$ cat config.mk
export PLATFORM = asap7
export DESIGN_NAME = cpld_disp_mux
export DESIGN_NICKNAME = d
export VERILOG_FILES = /design/src/rtl/cpld_disp_mux.sv
export SDC_FILE = /design/constraint.sdc
export NUM_CORES = 1
export LEC_CHECK = 0
export ABC_AREA = 0
export BUFFER_PORTS_ARGS = -buffer_cell BUFx2_ASAP7_75t_R
export CAP_MARGIN = 10
export CORE_MARGIN = 1.2
export CORE_UTILIZATION = 44
export CORNER = TC
export DETAILED_ROUTE_END_ITERATION = 8
export GPL_TIMING_DRIVEN = 0
export PLACE_DENSITY_LB_ADDON = 0.25
export SYNTH_ARGS = -nofsm -noshare
export SYNTH_HDL_FRONTEND = slang
export SYNTH_SLANG_ARGS = --single-unit
export TNS_END_PERCENT = 30
$ cat constraint.sdc
# times in ps, capacitances in fF
create_clock -name clk -period 430 [get_ports clk]
set_input_delay 129 -clock clk [delete_from_list [all_inputs] [get_ports clk]]
set_output_delay 129 -clock clk [all_outputs]
set_load 5 [all_outputs]
$ cat src/rtl/cpld_disp_mux.sv
// cpld_disp_mux: serial frame driver for the CPLD LED / 7-segment board.
// Each digit gets one serial word {onehot(idx), seg_on, led} shifted LSB
// first, followed by a latch pulse and an idle hold. Host updates go into a
// shadow buffer and move to the active buffer only at the start of a frame.
// Optional macro CPLD_DISP_DIM_EN adds a brightness input and frame counter.
module cpld_disp_mux #(
  parameter int NUM_DIGITS  = 2,
  parameter int LED_W       = 8,
  parameter int CLK_DIV     = 1024,
  parameter int HOLD_CYCLES = 4096
) (
  input  logic                    clk,
  input  logic                    rstn,
  input  logic                    upd_valid,
  output logic                    upd_ready,
  input  logic [LED_W-1:0]        upd_led,
  input  logic [4*NUM_DIGITS-1:0] upd_digits,
  input  logic [NUM_DIGITS-1:0]   upd_dp,
  input  logic                    blank,
`ifdef CPLD_DISP_DIM_EN
  input  logic [2:0]              brightness,
`endif
  output logic                    frame_done,
  output logic                    cpld_clk,
  output logic                    cpld_rstn,
  output logic                    cpld_ld,
  output logic                    cpld_mosi
);

  localparam int WORD_W  = LED_W + 8 + NUM_DIGITS;
  localparam int CNT_MAX = (2*CLK_DIV > HOLD_CYCLES) ? 2*CLK_DIV : HOLD_CYCLES;
  localparam int CNT_W   = $clog2(CNT_MAX);
  localparam int BIT_W   = $clog2(WORD_W);
  localparam int IDX_W   = (NUM_DIGITS > 1) ? $clog2(NUM_DIGITS) : 1;

  localparam logic [CNT_W-1:0] DIV_LAST   = CNT_W'(CLK_DIV - 1);
  localparam logic [CNT_W-1:0] LATCH_LAST = CNT_W'(2*CLK_DIV - 1);
  localparam logic [CNT_W-1:0] HOLD_LAST  = CNT_W'(HOLD_CYCLES - 1);
  localparam logic [BIT_W-1:0] BIT_LAST   = BIT_W'(WORD_W - 1);
  localparam logic [IDX_W-1:0] IDX_LAST   = IDX_W'(NUM_DIGITS - 1);

  typedef enum logic [1:0] {ST_LOAD, ST_SHIFT, ST_LATCH, ST_HOLD} state_t;

  state_t                  state_q, state_d;
  logic [CNT_W-1:0]        cnt_q, cnt_d;
  logic [BIT_W-1:0]        bit_q, bit_d;
  logic [IDX_W-1:0]        idx_q, idx_d;
  logic [WORD_W-1:0]       word_q, word_d, load_word;
  logic                    sclk_q, sclk_d, ld_q, ld_d, mosi_q, mosi_d;
  logic                    fdone_q, fdone_d, cpld_rstn_q;
  logic                    pending_q, act_ok_q, xfer, accept;
  logic [LED_W-1:0]        act_led_q, shd_led_q;
  logic [4*NUM_DIGITS-1:0] act_dig_q, shd_dig_q;
  logic [NUM_DIGITS-1:0]   act_dp_q, shd_dp_q;
`ifdef CPLD_DISP_DIM_EN
  logic [2:0]              fcnt_q, bright_q, bright_now;
`endif

  // Active-high segment pattern for one hex digit; dp=1 lights bit 7.
  function automatic logic [7:0] seg_on(input logic [3:0] nib, input logic dp);
    logic [7:0] pat;
    case (nib)
      4'h0: pat = 8'hC0;  4'h1: pat = 8'hF9;  4'h2: pat = 8'hA4;  4'h3: pat = 8'hB0;
      4'h4: pat = 8'h99;  4'h5: pat = 8'h92;  4'h6: pat = 8'h82;  4'h7: pat = 8'hF8;
      4'h8: pat = 8'h80;  4'h9: pat = 8'h90;  4'hA: pat = 8'h88;  4'hB: pat = 8'h83;
      4'hC: pat = 8'hC6;  4'hD: pat = 8'hA1;  4'hE: pat = 8'h86;  4'hF: pat = 8'h8E;
    endcase
    if (dp) pat[7] = 1'b0;
    return ~pat;
  endfunction

  // A pending shadow moves to active only at LOAD of digit 0, so a frame never mixes buffers.
  assign xfer      = (state_q == ST_LOAD) && (idx_q == '0) && pending_q;
  assign upd_ready = ~pending_q | xfer;
  assign accept    = upd_valid & upd_ready;

  // Build the serial word for the current digit; the frame-start word sees the data being transferred.
  always_comb begin
    logic [LED_W-1:0]        src_led;
    logic [4*NUM_DIGITS-1:0] src_dig;
    logic [NUM_DIGITS-1:0]   src_dp;
    logic                    src_ok, show, dpb;
    logic [3:0]              nib;
    logic [7:0]              seg;
    src_led = act_led_q;
    src_dig = act_dig_q;
    src_dp  = act_dp_q;
    src_ok  = act_ok_q;
    if (xfer) begin
      src_led = shd_led_q;
      src_dig = shd_dig_q;
      src_dp  = shd_dp_q;
      src_ok  = 1'b1;
    end
    nib  = 4'(src_dig >> {idx_q, 2'b00});
    dpb  = 1'(src_dp >> idx_q);
    show = src_ok & ~blank;
`ifdef CPLD_DISP_DIM_EN
    bright_now = (idx_q == '0) ? brightness : bright_q;
    if (fcnt_q > bright_now) show = 1'b0;
`endif
    seg       = show ? seg_on(nib, dpb) : 8'h00;
    load_word = {NUM_DIGITS'(1) << idx_q, seg, src_led};
  end

  // Next-state and next-output logic for LOAD -> SHIFT -> LATCH -> HOLD.
  always_comb begin
    state_d = state_q;
    cnt_d   = cnt_q;
    bit_d   = bit_q;
    idx_d   = idx_q;
    word_d  = word_q;
    sclk_d  = sclk_q;
    ld_d    = ld_q;
    mosi_d  = mosi_q;
    fdone_d = 1'b0;
    case (state_q)
      ST_LOAD: begin
        word_d  = load_word;
        mosi_d  = load_word[0];
        sclk_d  = 1'b0;
        ld_d    = 1'b0;
        cnt_d   = '0;
        bit_d   = '0;
        state_d = ST_SHIFT;
      end
      ST_SHIFT: begin
        if (cnt_q == DIV_LAST) begin
          cnt_d = '0;
          if (!sclk_q) begin
            sclk_d = 1'b1;
          end else begin
            // mosi only moves on the falling edge of cpld_clk
            sclk_d = 1'b0;
            if (bit_q == BIT_LAST) begin
              state_d = ST_LATCH;
              ld_d    = 1'b1;
              mosi_d  = 1'b0;
            end else begin
              bit_d  = bit_q + 1'b1;
              word_d = word_q >> 1;
              mosi_d = word_q[1];
            end
          end
        end else begin
          cnt_d = cnt_q + 1'b1;
        end
      end
      ST_LATCH: begin
        if (cnt_q == LATCH_LAST) begin
          cnt_d   = '0;
          ld_d    = 1'b0;
          state_d = ST_HOLD;
        end else begin
          cnt_d = cnt_q + 1'b1;
        end
      end
      ST_HOLD: begin
        if (cnt_q == HOLD_LAST) begin
          cnt_d   = '0;
          state_d = ST_LOAD;
          if (idx_q == IDX_LAST) begin
            idx_d   = '0;
            fdone_d = 1'b1;
          end else begin
            idx_d = idx_q + 1'b1;
          end
        end else begin
          cnt_d = cnt_q + 1'b1;
        end
      end
      default: state_d = ST_LOAD;
    endcase
  end

  // Control state, serial outputs, handshake flag and active buffer.
  always_ff @(posedge clk) begin
    if (!rstn) begin
      state_q   <= ST_LOAD;
      cnt_q     <= '0;
      bit_q     <= '0;
      idx_q     <= '0;
      sclk_q    <= 1'b0;
      ld_q      <= 1'b0;
      mosi_q    <= 1'b0;
      fdone_q   <= 1'b0;
      pending_q <= 1'b0;
      act_ok_q  <= 1'b0;
      act_led_q <= '0;
      act_dig_q <= '0;
      act_dp_q  <= '0;
    end else begin
      state_q   <= state_d;
      cnt_q     <= cnt_d;
      bit_q     <= bit_d;
      idx_q     <= idx_d;
      sclk_q    <= sclk_d;
      ld_q      <= ld_d;
      mosi_q    <= mosi_d;
      fdone_q   <= fdone_d;
      pending_q <= accept | (pending_q & ~xfer);
      if (xfer) begin
        act_ok_q  <= 1'b1;
        act_led_q <= shd_led_q;
        act_dig_q <= shd_dig_q;
        act_dp_q  <= shd_dp_q;
      end
    end
  end

  // Data registers: shift word and shadow buffer need no reset.
  always_ff @(posedge clk) begin
    word_q <= word_d;
    if (accept) begin
      shd_led_q <= upd_led;
      shd_dig_q <= upd_digits;
      shd_dp_q  <= upd_dp;
    end
`ifdef CPLD_DISP_DIM_EN
    if (state_q == ST_LOAD && idx_q == '0) bright_q <= brightness;
`endif
  end

`ifdef CPLD_DISP_DIM_EN
  // Frame counter for dimming; segments shown only while fcnt <= brightness.
  always_ff @(posedge clk) begin
    if (!rstn) fcnt_q <= 3'd0;
    else if (fdone_d) fcnt_q <= fcnt_q + 3'd1;
  end
`endif

  // CPLD reset follows the system reset one cycle later.
  always_ff @(posedge clk) begin
    cpld_rstn_q <= rstn;
  end

  assign frame_done = fdone_q;
  assign cpld_clk   = sclk_q;
  assign cpld_ld    = ld_q;
  assign cpld_mosi  = mosi_q;
  assign cpld_rstn  = cpld_rstn_q;

endmodule

### Word level (Yosys, flattened, before mapping)

Memory sizes are Yosys's and may differ from the RTL's.
Cells that the tools add are included.

| storage, ports and cells | value |
|---|---|
| bits in registers | 81 |
| ROM bits | 112 |
| input bits | 22 |
| output and inout bits | 6 |
| word-level logic and storage cells | 98 |
| memories | 1 |

Memories:

| name | words | width | read ports | clocked after Yosys merged registers in | write ports | line | text |
|---|---|---|---|---|---|---|---|
| (name not given) | 16 | 7 | 1 | 0 | 0 | 62 | `case (nib)` |

| cells by class | value |
|---|---|
| add/subtract/negate cells | 3 |
| equal/unequal tests | 13 |
| shifts and indexed selects | 3 |
| mux-type cells | 38 |
| bitwise logic cells | 10 |
| reductions and logical operators | 12 |

Operators by type and width:

| cell | number |
|---|---|
| 18-bit 2-to-1 mux | 3 |
| 12-bit case mux with 4 select lines | 1 |
| 12-bit 2-to-1 mux | 3 |
| 18-bit case mux with 2 select lines | 1 |
| 8-bit 2-to-1 mux | 3 |
| 5-bit 2-to-1 mux | 3 |
| 1-bit 2-to-1 mux | 13 |
| 12-bit by 1-bit adder with 12-bit output (second input constant) | 1 |
| 12-bit by 10-bit equality test with 1-bit output (second input constant) | 1 |
| 12-bit by 11-bit equality test with 1-bit output (second input constant) | 1 |
| 12-bit equality test (second input constant) | 1 |
| 2-bit 2-to-1 mux | 6 |
| 2-bit inequality test (second input constant) | 6 |
| 5-bit case mux with 2 select lines | 1 |
| 5-bit AND reduction | 2 |
| 8-bit inverter | 1 |
| 2-bit case mux with 4 select lines | 1 |
| 8-bit by 3-bit right shift with 4-bit output | 1 |
| 3-bit AND reduction | 2 |
| 5-bit by 1-bit adder with 5-bit output (second input constant) | 1 |
| 5-bit equality test (second input constant) | 1 |
| 2-bit equality test (second input constant) | 2 |
| 1-bit inverter | 4 |
| 1-bit case mux with 2 select lines | 2 |
| other kinds (13) | 18 |

### Longest topological paths before layout

Gate-level depths: netlist of run 1.

| logic depth | value |
|---|---|
| word-level depth | 9 |
| gate-level depth with buffers | 8 |
| gate-level depth less buffers | 6 |

### Least setup slack after synthesis of run 1

Ideal clock, no wire load.

| timing | value |
|---|---|
| path type | reg2reg |
| start point | register cnt_q[0] |
| end point | register bit_q[2] |
| setup time | 21.5 ps |
| data arrival time | 303.3 ps |
| required time | 408.5 ps |
| path slack | 105.1 ps |
| stages on the path, launching flop included | 8 |
| buffers on the path | 1 |
| clock period less this slack | 324.9 ps |
| cell sequence | DFFHQNx1 OR5x1 BUFx3 OR5x1 NOR2x1 OAI21x1 OR5x1 AOI21x1 |

| on the way | value |
|---|---|
| cells in the longest elaborated chain, start to end | 3 |

RTL lines:

| what | line | text |
|---|---|---|
| start, declared | 45 | `logic [CNT_W-1:0] cnt_q, cnt_d;` |
| start signal, assigned | 194 | `cnt_q <= cnt_d;` |
| 12-bit by 10-bit equality test with 1-bit output | 128 | `if (cnt_q == DIV_LAST) begin` |
| 2-bit inequality test (no line) | -- |  |
| 4-bit AND reduction (no line) | -- |  |
| end signal, assigned | 195 | `bit_q <= bit_d;` |
| end, declared | 46 | `logic [BIT_W-1:0] bit_q, bit_d;` |

Every way passes these cells.
A chain may end at the register's enable or synchronous reset.

### Final worst setup path of run 1

| timing | value |
|---|---|
| start point | register idx_q |
| end point | output port upd_ready |

| on the way | value |
|---|---|
| cells in the longest elaborated chain, start to end | 4 |

RTL lines:

| what | line | text |
|---|---|---|
| start, declared | 47 | `logic [IDX_W-1:0] idx_q, idx_d;` |
| start signal, assigned | 196 | `idx_q <= idx_d;` |
| 1-bit inverter | 73 | `assign xfer = (state_q == ST_LOAD) && (idx_q == '0) && pending_q;` |
| 1-bit logical AND (2 in a row) | 73 |  |
| 1-bit OR | 74 | `assign upd_ready = ~pending_q \| xfer;` |
| end, declared | 15 | `output logic upd_ready,` |

Every way passes these cells.

==> results of run 1 <==
## cell usage after synthesis (all sizes together) (11+ instances only)
cell type,n
OA211,26
NOR2,30
NAND2,26
DFFHQN,80
BUF,26
INV,31
AO21,41
AND2,23
AOI21,16
OR3,23
AND3,11
OAI21,11
OA21,11
## power by group through the flow
stage | sequential [mW] | combinational [mW] | clock [mW]
detailed placement | 0.261 | 0.0728 | 0
global placement | 0.261 | 0.0719 | 0
floorplan | 0.260 | 0.0626 | 0
finish | 0.253 | 0.0727 | 0.214
global route | 0.254 | 0.0766 | 0.224
CTS | 0.253 | 0.0730 | 0.217
## registers in the layout, indices dropped and copies added, names as in the netlist, 2 cells and up
signal     count
act_dig_q      8
act_dp_q       2
act_led_q      8
bit_q          5
cnt_q         12
shd_dig_q      8
shd_dp_q       2
shd_led_q      8
state_q        2
word_q        17
## final cells by class
| cell class | count | area (sq um) | area share, % |
|---|---|---|---|
| tap | 80 | 2.33 | 3.76 |
| clock inverter | 3 | 0.219 | 0.353 |
| clock buffer | 13 | 2.67 | 4.31 |
| timing repair buffer | 27 | 1.97 | 3.18 |
| inverter | 31 | 1.36 | 2.19 |
| sequential | 80 | 23.3 | 37.6 |
| multi-input combinational | 272 | 28.0 | 45.2 |
| buffer | 26 | 2.08 | 3.36 |
## cell families after synthesis
kind of cell / count (synthesis)
AOI/OAI and AO/OA: 125
xor gates and xnor gates: 7
adders and majority gates: 1
buffers and inverters: 57
DFF: 80
and+or+nand+nor: 139
## worst paths after layout
kind / slack [ps] / end / startpoint
worst max-delay path: 20 / upd_ready / idx_q
worst min register to register: 52 / word_q[1] / word_q[1]
worst min-delay path: 52 / word_q[1] / word_q[1]
worst max register to register: 82 / word_q[6] / idx_q
## per-layer routing
| layer | vias up | GRT usage, % |
|---|---|---|
| M1 | 1515 | - |
| M2 | 1998 | 15.3 |
| M3 | 184 | 13.1 |
| M4 | 30 | 2.19 |
| M5 | 0 | 2.61 |
| M6 | 0 | 0 |
| M7 | - | 0 |
==> metrics.cfg, run 1 <==
[drt]
final_antenna_net_count=0
route.vias.total=3727
wl_microns=974
m2_length_microns=400
post_drt_wl_per_cell_microns=1.83
top_layer=M5
wl_m3_microns=469
via_per_inst=7.01
drc=0
first_iter_violations=98
wl_m4_microns=76
first_pass_iters=4

[grt]
grt_max_degree=15
grt_pass1_vias=3495
gr-total-overflow=0
gr-usage-all-layers_pct=6.78
grt_pass1_wl_microns=1600

[critical_path]
cpMostUsedCell=BUFx2
reg2reg_depth=7
crit_chain=INVx1 -> BUFx2 -> OAI21x1 -> BUFx2
crit_buf_inv=3
cp.arrival_ps=281
critPathSlowestCell=DFFHQNx1
critical_path.max_stage_delay_ps=80
cp_max_fo=10
crit_family=buffers and inverters
crit_path_end_kind=output port
cp-start-kind=flip-flop
cp_num_cells=4
worstSetupPathType=reg -> out
required_ps=301

[cts]
htree_levels=3
cts_resized=0
numCtsBuffers=9
cts_setup_buffers=0
clock-root-buffer=BUFx4
clock_latency_ps=65
cts_hold_buffers=0
clockBufferDepth=2
clock-sinks=80
cts.clk_slew.worst_paths_ps=26
cts_tree=done

[synth]
syn_nets=431
synth_warnings=1
syn_avg_cell_area_sq_um=0.134
synth_ff_type=DFFHQNx1
synth_xor_area_share_pct=2.05
ys_seq_elements=80
synth_top_area_cell=DFFHQNx1
synthSimpleGateAreaFrac_pct=23.1
async_reset_ff_share_pct=0
synth_comb_area_leader=compound AO/OA/AOI/OAI gates
ys_seq_area_share_pct=42.6
synth.cell_area_sq_um=54.8
synth_top_area_share_pct=42.6
synth_cells=409
yosys-top-cells-area=DFFHQNx1, AO21x1, OA211x2
synth-compound-area-share_pct=25.7
synthAdderAreaFrac_pct=0.240
synth_cell_types=33

[sta]
worst_slew_pin_slew_ps=103
drv_slew=0
hold_violations=0
fin_tns_setup_ps=0
max_freq_ghz=2.44
slew_headroom_pct=67.9
post-route-period-util_pct=95.5
finClkSkew_ps=3.80
period_minus_slack_ps=410
timing.final.ws_setup_ps=19.6
rsz0062_at_grt=false
holdWs_ps=51.9
setup_violations=0

[pwr]
internal-power_uw=409
p_clk_share_pct=39.7
leakage_nw=52.7
report.power.total_uw=539
p_seq_share_pct=46.8
combPwrFrac_pct=13.5
power_density_mw_per_mm2=8700
netSwitchingFraction_pct=24.2
ir_worst_vdd_mv=4.03
p_switching_uw=130

[floorplan]
initial_core_util_pct=45.8
core.rowCount=40
io_pins=28
fp.dieW_microns=13.6
core_area_sq_um=120
die_area_sq_um=184
fp.dieH_microns=13.6

[final_layout]
final_layout_size_suffix_gt1_share_pct=33.2
layout.nets=469
syn2layout_area_growth_pct=13.1
layout_commonest_cell=DFFHQNx1
final_util_pct=51.8
antenna_cells=0
stdcell_area_sq_um=62.0
layout.cells.non_filler=532
final_cell_mix=DFFHQNx1, BUFx2, AO21x1
num-fill-cells=640

[placed_design]
io_buffer_count=27
hpwl_microns=727
place.gp.congestion=0.549
post-place-ws_ps=80.2
placedInstanceArea_sq_um=59.1
place_inst=516

[flow_run]
cap_viol_max_count=0

[worst_hold_path]
hold_depth=1
min_path_type=reg -> reg

[status]
status=completed

Power figures use the tool's default switching activity.
==> inputs of run 2 (changes only) <==
- PLACE_DENSITY: unset -> 0.65
- PLACE_DENSITY_LB_ADDON: 0.25 -> unset
- clock period: 430 -> 480 ps (I/O delays scaled with it)
==> run 2 against run 1 <==
- clock skew increased by 0.46 ps
- global-route usage shrank 0.13 points
- highest routed layer unchanged
- sequential share of layout area up 0.48 points
- final cell count decreased by 0.19%
- via count is 0.83% lower
- largest power group unchanged
- final area decreased by 1.2%
- first-iteration DRC count grew 36%
- combinational power down 10%
- clock-buffer cell count rose by 2
- worst hold slack worse by 0.36 ps
- clock power fell by 30%
- die area unchanged
==> metrics.cfg, run 2 (synthesis gave the netlist of run 1 again) <==
[status]
status=completed

[floorplan]
die_area_sq_um=184  ; unchanged
core.rowCount=40  ; unchanged
io_pins=28  ; unchanged
fp.dieW_microns=13.6  ; unchanged
core_area_sq_um=120  ; unchanged
fp.dieH_microns=13.6  ; unchanged
initial_core_util_pct=45.8  ; unchanged

[sta]
rsz0062_at_grt=false
setup_violations=0  ; unchanged
finClkSkew_ps=4.26  ; +0.456 ps
timing.final.ws_setup_ps=56.9  ; +37.3 ps
fin_tns_setup_ps=0  ; unchanged
period_minus_slack_ps=423
slew_headroom_pct=68.6  ; +0.66 points
worst_slew_pin_slew_ps=100  ; -2.12 ps
drv_slew=0  ; unchanged
hold_violations=0  ; unchanged
post-route-period-util_pct=88.2
max_freq_ghz=2.36

[drt]
post_drt_wl_per_cell_microns=1.82  ; -0.84%
via_per_inst=6.96  ; -0.65%
wl_microns=964  ; -1.0%
drc=0  ; unchanged
final_antenna_net_count=0  ; unchanged
first_iter_violations=133  ; +36%
first_pass_iters=4  ; unchanged
route.vias.total=3696  ; -0.83%

[grt]
top_usage_layer=M2
gr-usage-all-layers_pct=6.64  ; -0.13 points
use_m4_pct=2.32  ; +0.13 points
grt_max_degree=13  ; -2
grt_util_m2_pct=15.5  ; +0.18 points
gr-total-overflow=0  ; unchanged
gr-usage-m3_pct=12.7  ; -0.35 points
grt_pass1_wl_microns=1590  ; -0.56%
grt_pass1_vias=3462  ; -0.94%

[final_layout]
layout.nets=469  ; unchanged
reg_top3=word_q: 17 flops, cnt_q: 12 flops
multi_input_area_sq_um=28.0  ; unchanged
final_layout_size_suffix_gt1_share_pct=33.0  ; -0.15 points
stdcell_area_sq_um=61.2  ; -1.2%
antenna_cells=0  ; unchanged
num-fill-cells=600  ; -6.3%
regArea_sq_um=23.3  ; unchanged
layout_commonest_cell=DFFHQNx1
syn2layout_area_growth_pct=11.7
final_cell_mix=DFFHQNx1, BUFx2, AO21x1
regMostFlops=word_q
largest_reg_flops=17  ; unchanged

[pwr]
netSwitchingFraction_pct=24.8  ; +0.66 points
p_switching_uw=110  ; -16%
internal-power_uw=332  ; -19%
combPwrFrac_pct=14.7  ; +1.2 points
leakage_nw=51.4  ; -2.5%
ir_worst_vdd_mv=2.61  ; -35%
p_seq_share_pct=51.2  ; +4.4 points
power_density_mw_per_mm2=7220  ; -17%
p_clk_share_pct=34.0  ; -5.7 points

[cts]
clock_latency_ps=64  ; about the same
clockBufferDepth=2  ; unchanged
clock-root-buffer=BUFx4
numCtsBuffers=9  ; unchanged
cts_resized=0  ; unchanged
cts_setup_buffers=0  ; unchanged
cts_tree=done
cts_hold_buffers=0  ; unchanged
clock-sinks=80  ; unchanged
cts.clk_slew.worst_paths_ps=25  ; about the same
htree_levels=3  ; unchanged

[placed_design]
io_buffer_count=27  ; unchanged
post-place-ws_ps=129  ; +48.7 ps
placedInstanceArea_sq_um=59.1  ; unchanged
place.gp.congestion=0.563  ; +2.4%
hpwl_microns=719  ; -1.1%

[critical_path]
cp.arrival_ps=279  ; -2 ps
required_ps=336  ; +35 ps
cp-start-kind=flip-flop
crit_family=buffers and inverters
crit_path_end_kind=output port
critical_path.max_stage_delay_ps=80  ; about the same
crit_buf_inv=3  ; unchanged
cp_max_fo=10  ; unchanged
worstSetupPathType=reg -> out
crit_chain=INVx1 -> BUFx2 -> OAI21x1 -> BUFx2
cpMostUsedCell=BUFx2
critPathSlowestCell=DFFHQNx1

[worst_hold_path]
min_path_type=reg -> reg

[flow_run]
cap_viol_max_count=0  ; unchanged

-- run 2: cell types whose count changed in the layout (fill, tap and decap cells not counted) --
| cell | before | now |
|---|---|---|
| BUFx24 | 4 | 1 |
| BUFx10 | 0 | 3 |
| BUFx2 | 48 | 50 |
| INVx3 | 3 | 0 |
-- run 2: final timing paths --
| path | to | cells past startpoint | start | slack, ps |
|---|---|---|---|---|
| worst min-delay path | word_q[1] | 1 | word_q[1] | 52 |
| worst max register to register | word_q[6] | 7 | idx_q | 130 |
| worst min register to register | word_q[1] | 1 | word_q[1] | 52 |
| worst max-delay path | upd_ready | 4 | idx_q | 57 |
-- run 2: cell type report --
type	count	share of cell area, %
tap	80	3.81
inverter	31	2.22
buffer	26	3.41
multi-input combinational	272	45.8
timing repair buffer	27	3.22
sequential	80	38.1
clock buffer	15	3.45
-- run 2: per-layer routing --
layer / share of wire [%] / wire [microns]
M6: 0 / 0
M5: 2.2 / 21
M3: 47 / 457
M4: 6.5 / 63
M7: 0 / 0
M2: 44 / 421
-- run 2: worst register-to-register path: stages (launching register included) --
cell,delay [ps]
DFFHQNx1,80
INVx1,31
BUFx2,43
OR3x1,55
BUFx2,45
AO21x1,34
OA211x2,35
AOI21x1,14
-- run 2: power by group through the flow --
| stage | Combinational [mW] | Sequential, mW | Clock (mW) |
|---|---|---|---|
| 2_1_floorplan | 0.0560 | 0.233 | 0 |
| 3_3_place_gp | 0.0645 | 0.234 | 0 |
| 3_5_place_dp | 0.0651 | 0.234 | 0 |
| 4_1_cts | 0.0653 | 0.226 | 0.151 |
| 5_1_grt | 0.0688 | 0.227 | 0.157 |
| 6_report | 0.0652 | 0.226 | 0.150 |
-- run 2: metrics by stage --
step                power, mW  util [%]  hold WS (ps)  std cells
floorplan               0.289         -          50.5        409
global placement        0.299      49.4          51.7        516
detailed placement      0.299      49.4          52.2        516
CTS                     0.443      51.2          52.1        531
global route            0.453      51.2          54.1        531
finish                  0.442      51.2          51.5        531
==> inputs of run 3 (changes only) <==
- REMOVE_ABC_BUFFERS: unset -> 1
==> run 3 against run 2 <==
- final cell count fell by 4.7%
- critical path depth is 1 lower
- clock power about the same
- worst hold slack worse by 0.072 ps
- sequential power about the same
- non-clock buffer count down 26
- via count decreased by 4.5%
- combinational power decreased by 7.7%
- setup slack got worse by 36 ps
- sequential cell count did not move
- largest cell class unchanged
- largest power group unchanged
- highest routed layer unchanged
==> metrics.cfg, run 3 (synthesis gave the netlist of run 1 again) <==
[status]
status=completed

[sta]
fin_tns_setup_ps=0  ; unchanged
post-route-period-util_pct=95.7  ; +7.6 points
hold_violations=0  ; unchanged
period_minus_slack_ps=459  ; +36.3 ps
drv_slew=0  ; unchanged
max_freq_ghz=2.18  ; -7.9%
timing.final.ws_setup_ps=20.6  ; -36.3 ps
worst_slew_pin_slew_ps=191  ; +90.6 ps
rsz0062_at_grt=false
slew_headroom_pct=40.3  ; -28 points
finClkSkew_ps=4.58  ; +0.326 ps
setup_violations=0  ; unchanged

[final_layout]
final_util_pct=49.5  ; -1.7 points
final_cell_mix=DFFHQNx1, AO21x1, INVx1
reg_top3=word_q: 17 flops, cnt_q: 12 flops
layout_commonest_cell=DFFHQNx1
final_layout_size_suffix_gt1_share_pct=29.6  ; -3.5 points
largest_reg_flops=17  ; unchanged
syn2layout_area_growth_pct=8.07
layout.nets=443  ; -5.5%
antenna_cells=0  ; unchanged
stdcell_area_sq_um=59.2  ; -3.3%
regMostFlops=word_q

[worst_hold_path]
min_path_type=reg -> reg

[critical_path]
critical_path.max_stage_delay_ps=117  ; +38 ps
crit_chain=NAND2x2 -> OAI21x1 -> BUFx2
cp_max_fo=22  ; +12
cp-start-kind=flip-flop
crit_path_end_kind=output port
cp.arrival_ps=315  ; +36 ps
required_ps=336  ; about the same
critPathSlowestCell=DFFHQNx1
worstSetupPathType=reg -> out

[drt]
final_antenna_net_count=0  ; unchanged
via_per_inst=6.97  ; +0.20%
first_pass_iters=3  ; -1
drc=0  ; unchanged
post_drt_wl_per_cell_microns=1.74  ; -4.1%
route.vias.total=3529  ; -4.5%
first_iter_violations=101  ; -24%
wl_microns=881  ; -8.6%

[cts]
clockBufferDepth=2  ; unchanged
clock-sinks=80  ; unchanged
cts.clk_slew.worst_paths_ps=26  ; about the same
cts_tree=done
clock-root-buffer=BUFx4
cts_setup_buffers=0  ; unchanged
numCtsBuffers=9  ; unchanged
htree_levels=3  ; unchanged
clock_latency_ps=66  ; +2 ps

[placed_design]
placedInstanceArea_sq_um=57.0  ; -3.5%
io_buffer_count=27  ; unchanged
post-place-ws_ps=-25.9  ; -155 ps
place.gp.congestion=0.510  ; -9.4%
hpwl_microns=593  ; -17%

[grt]
grt_max_degree=37  ; +24
grt_pass1_vias=3325  ; -4.0%
gr-total-overflow=0  ; unchanged
grt_pass1_wl_microns=1460  ; -7.8%
gr-usage-all-layers_pct=6.16  ; -0.49 points

[floorplan]
initial_core_util_pct=45.8  ; unchanged
io_pins=28  ; unchanged
core_area_sq_um=120  ; unchanged
fp.dieH_microns=13.6  ; unchanged
die_area_sq_um=184  ; unchanged
core.rowCount=40  ; unchanged
fp.dieW_microns=13.6  ; unchanged

[pwr]
power_density_mw_per_mm2=7370  ; +2.1%
leakage_nw=48.8  ; -5.1%
ir_worst_vdd_mv=3.41  ; +31%

[flow_run]
cap_viol_max_count=0  ; unchanged

## run 3: cell count changes in the layout (fill, tap and decap cells not counted), moves of 2 or more
cell	before	now
BUFx6f	2	0
INVx3	0	2
BUFx3	3	0
BUFx2	50	27
## run 3: repair_timing
| item | 4_1_cts | 5_1_grt |
|---|---|---|
| resized for setup | 2 | 0 |
| hold buffers | 0 | 0 |
| setup endpoints to repair | 7 | 0 |
## run 3: report_power, final
part	internal (mW)	leakage, nW	total (mW)	switching (mW)
Combinational	0.0299	27.9	0.0602	0.0303
Sequential	0.215	18.0	0.227	0.0118
Clock	0.0762	2.84	0.150	0.0734
## run 3: final timing paths
kind	from	end	slack, ps	depth (start not counted)
worst max-delay path	state_q[0]	upd_ready	21	3
worst max register to register	state_q[0]	word_q[11]	32	5
worst min-delay path	word_q[3]	word_q[3]	51	1
worst min register to register	word_q[3]	word_q[3]	51	1
## run 3: routing by layer
layer,track usage (%),wire length [microns],share of wire (%)
M7,0,0,0
M3,11.9,420,48
M6,0,0,0
M2,13.4,375,43
M5,2.93,33,3.7
M4,2.01,51,5.8
## run 3: per-stage QoR
stage | std cells | hold WS [ps] | power (mW)
floorplan | 383 | 50.5 | 0.285
global placement | 490 | 51.5 | 0.294
detailed placement | 490 | 52.2 | 0.295
CTS | 506 | 51.7 | 0.439
global route | 506 | 53.4 | 0.449
finish | 506 | 51.5 | 0.436
## run 3: final cells by class
class	count	area (sq um)
well taps	80	2.33
inverters	31	1.36
clock inverters	4	0.365
multi-input cells	272	28.1
fillers	625	60.4
repair buffers	27	1.97
clock buffers	12	1.76
flip-flops and latches	80	23.3
## run 3: critical path, delay by kind of cell (launching register included)
| kind | cells | cell delay [ps] |
|---|---|---|
| flops | 1 | 117 |
| simple gates | 1 | 69 |
| compound gates | 1 | 24 |
| buf+inv | 1 | 34 |
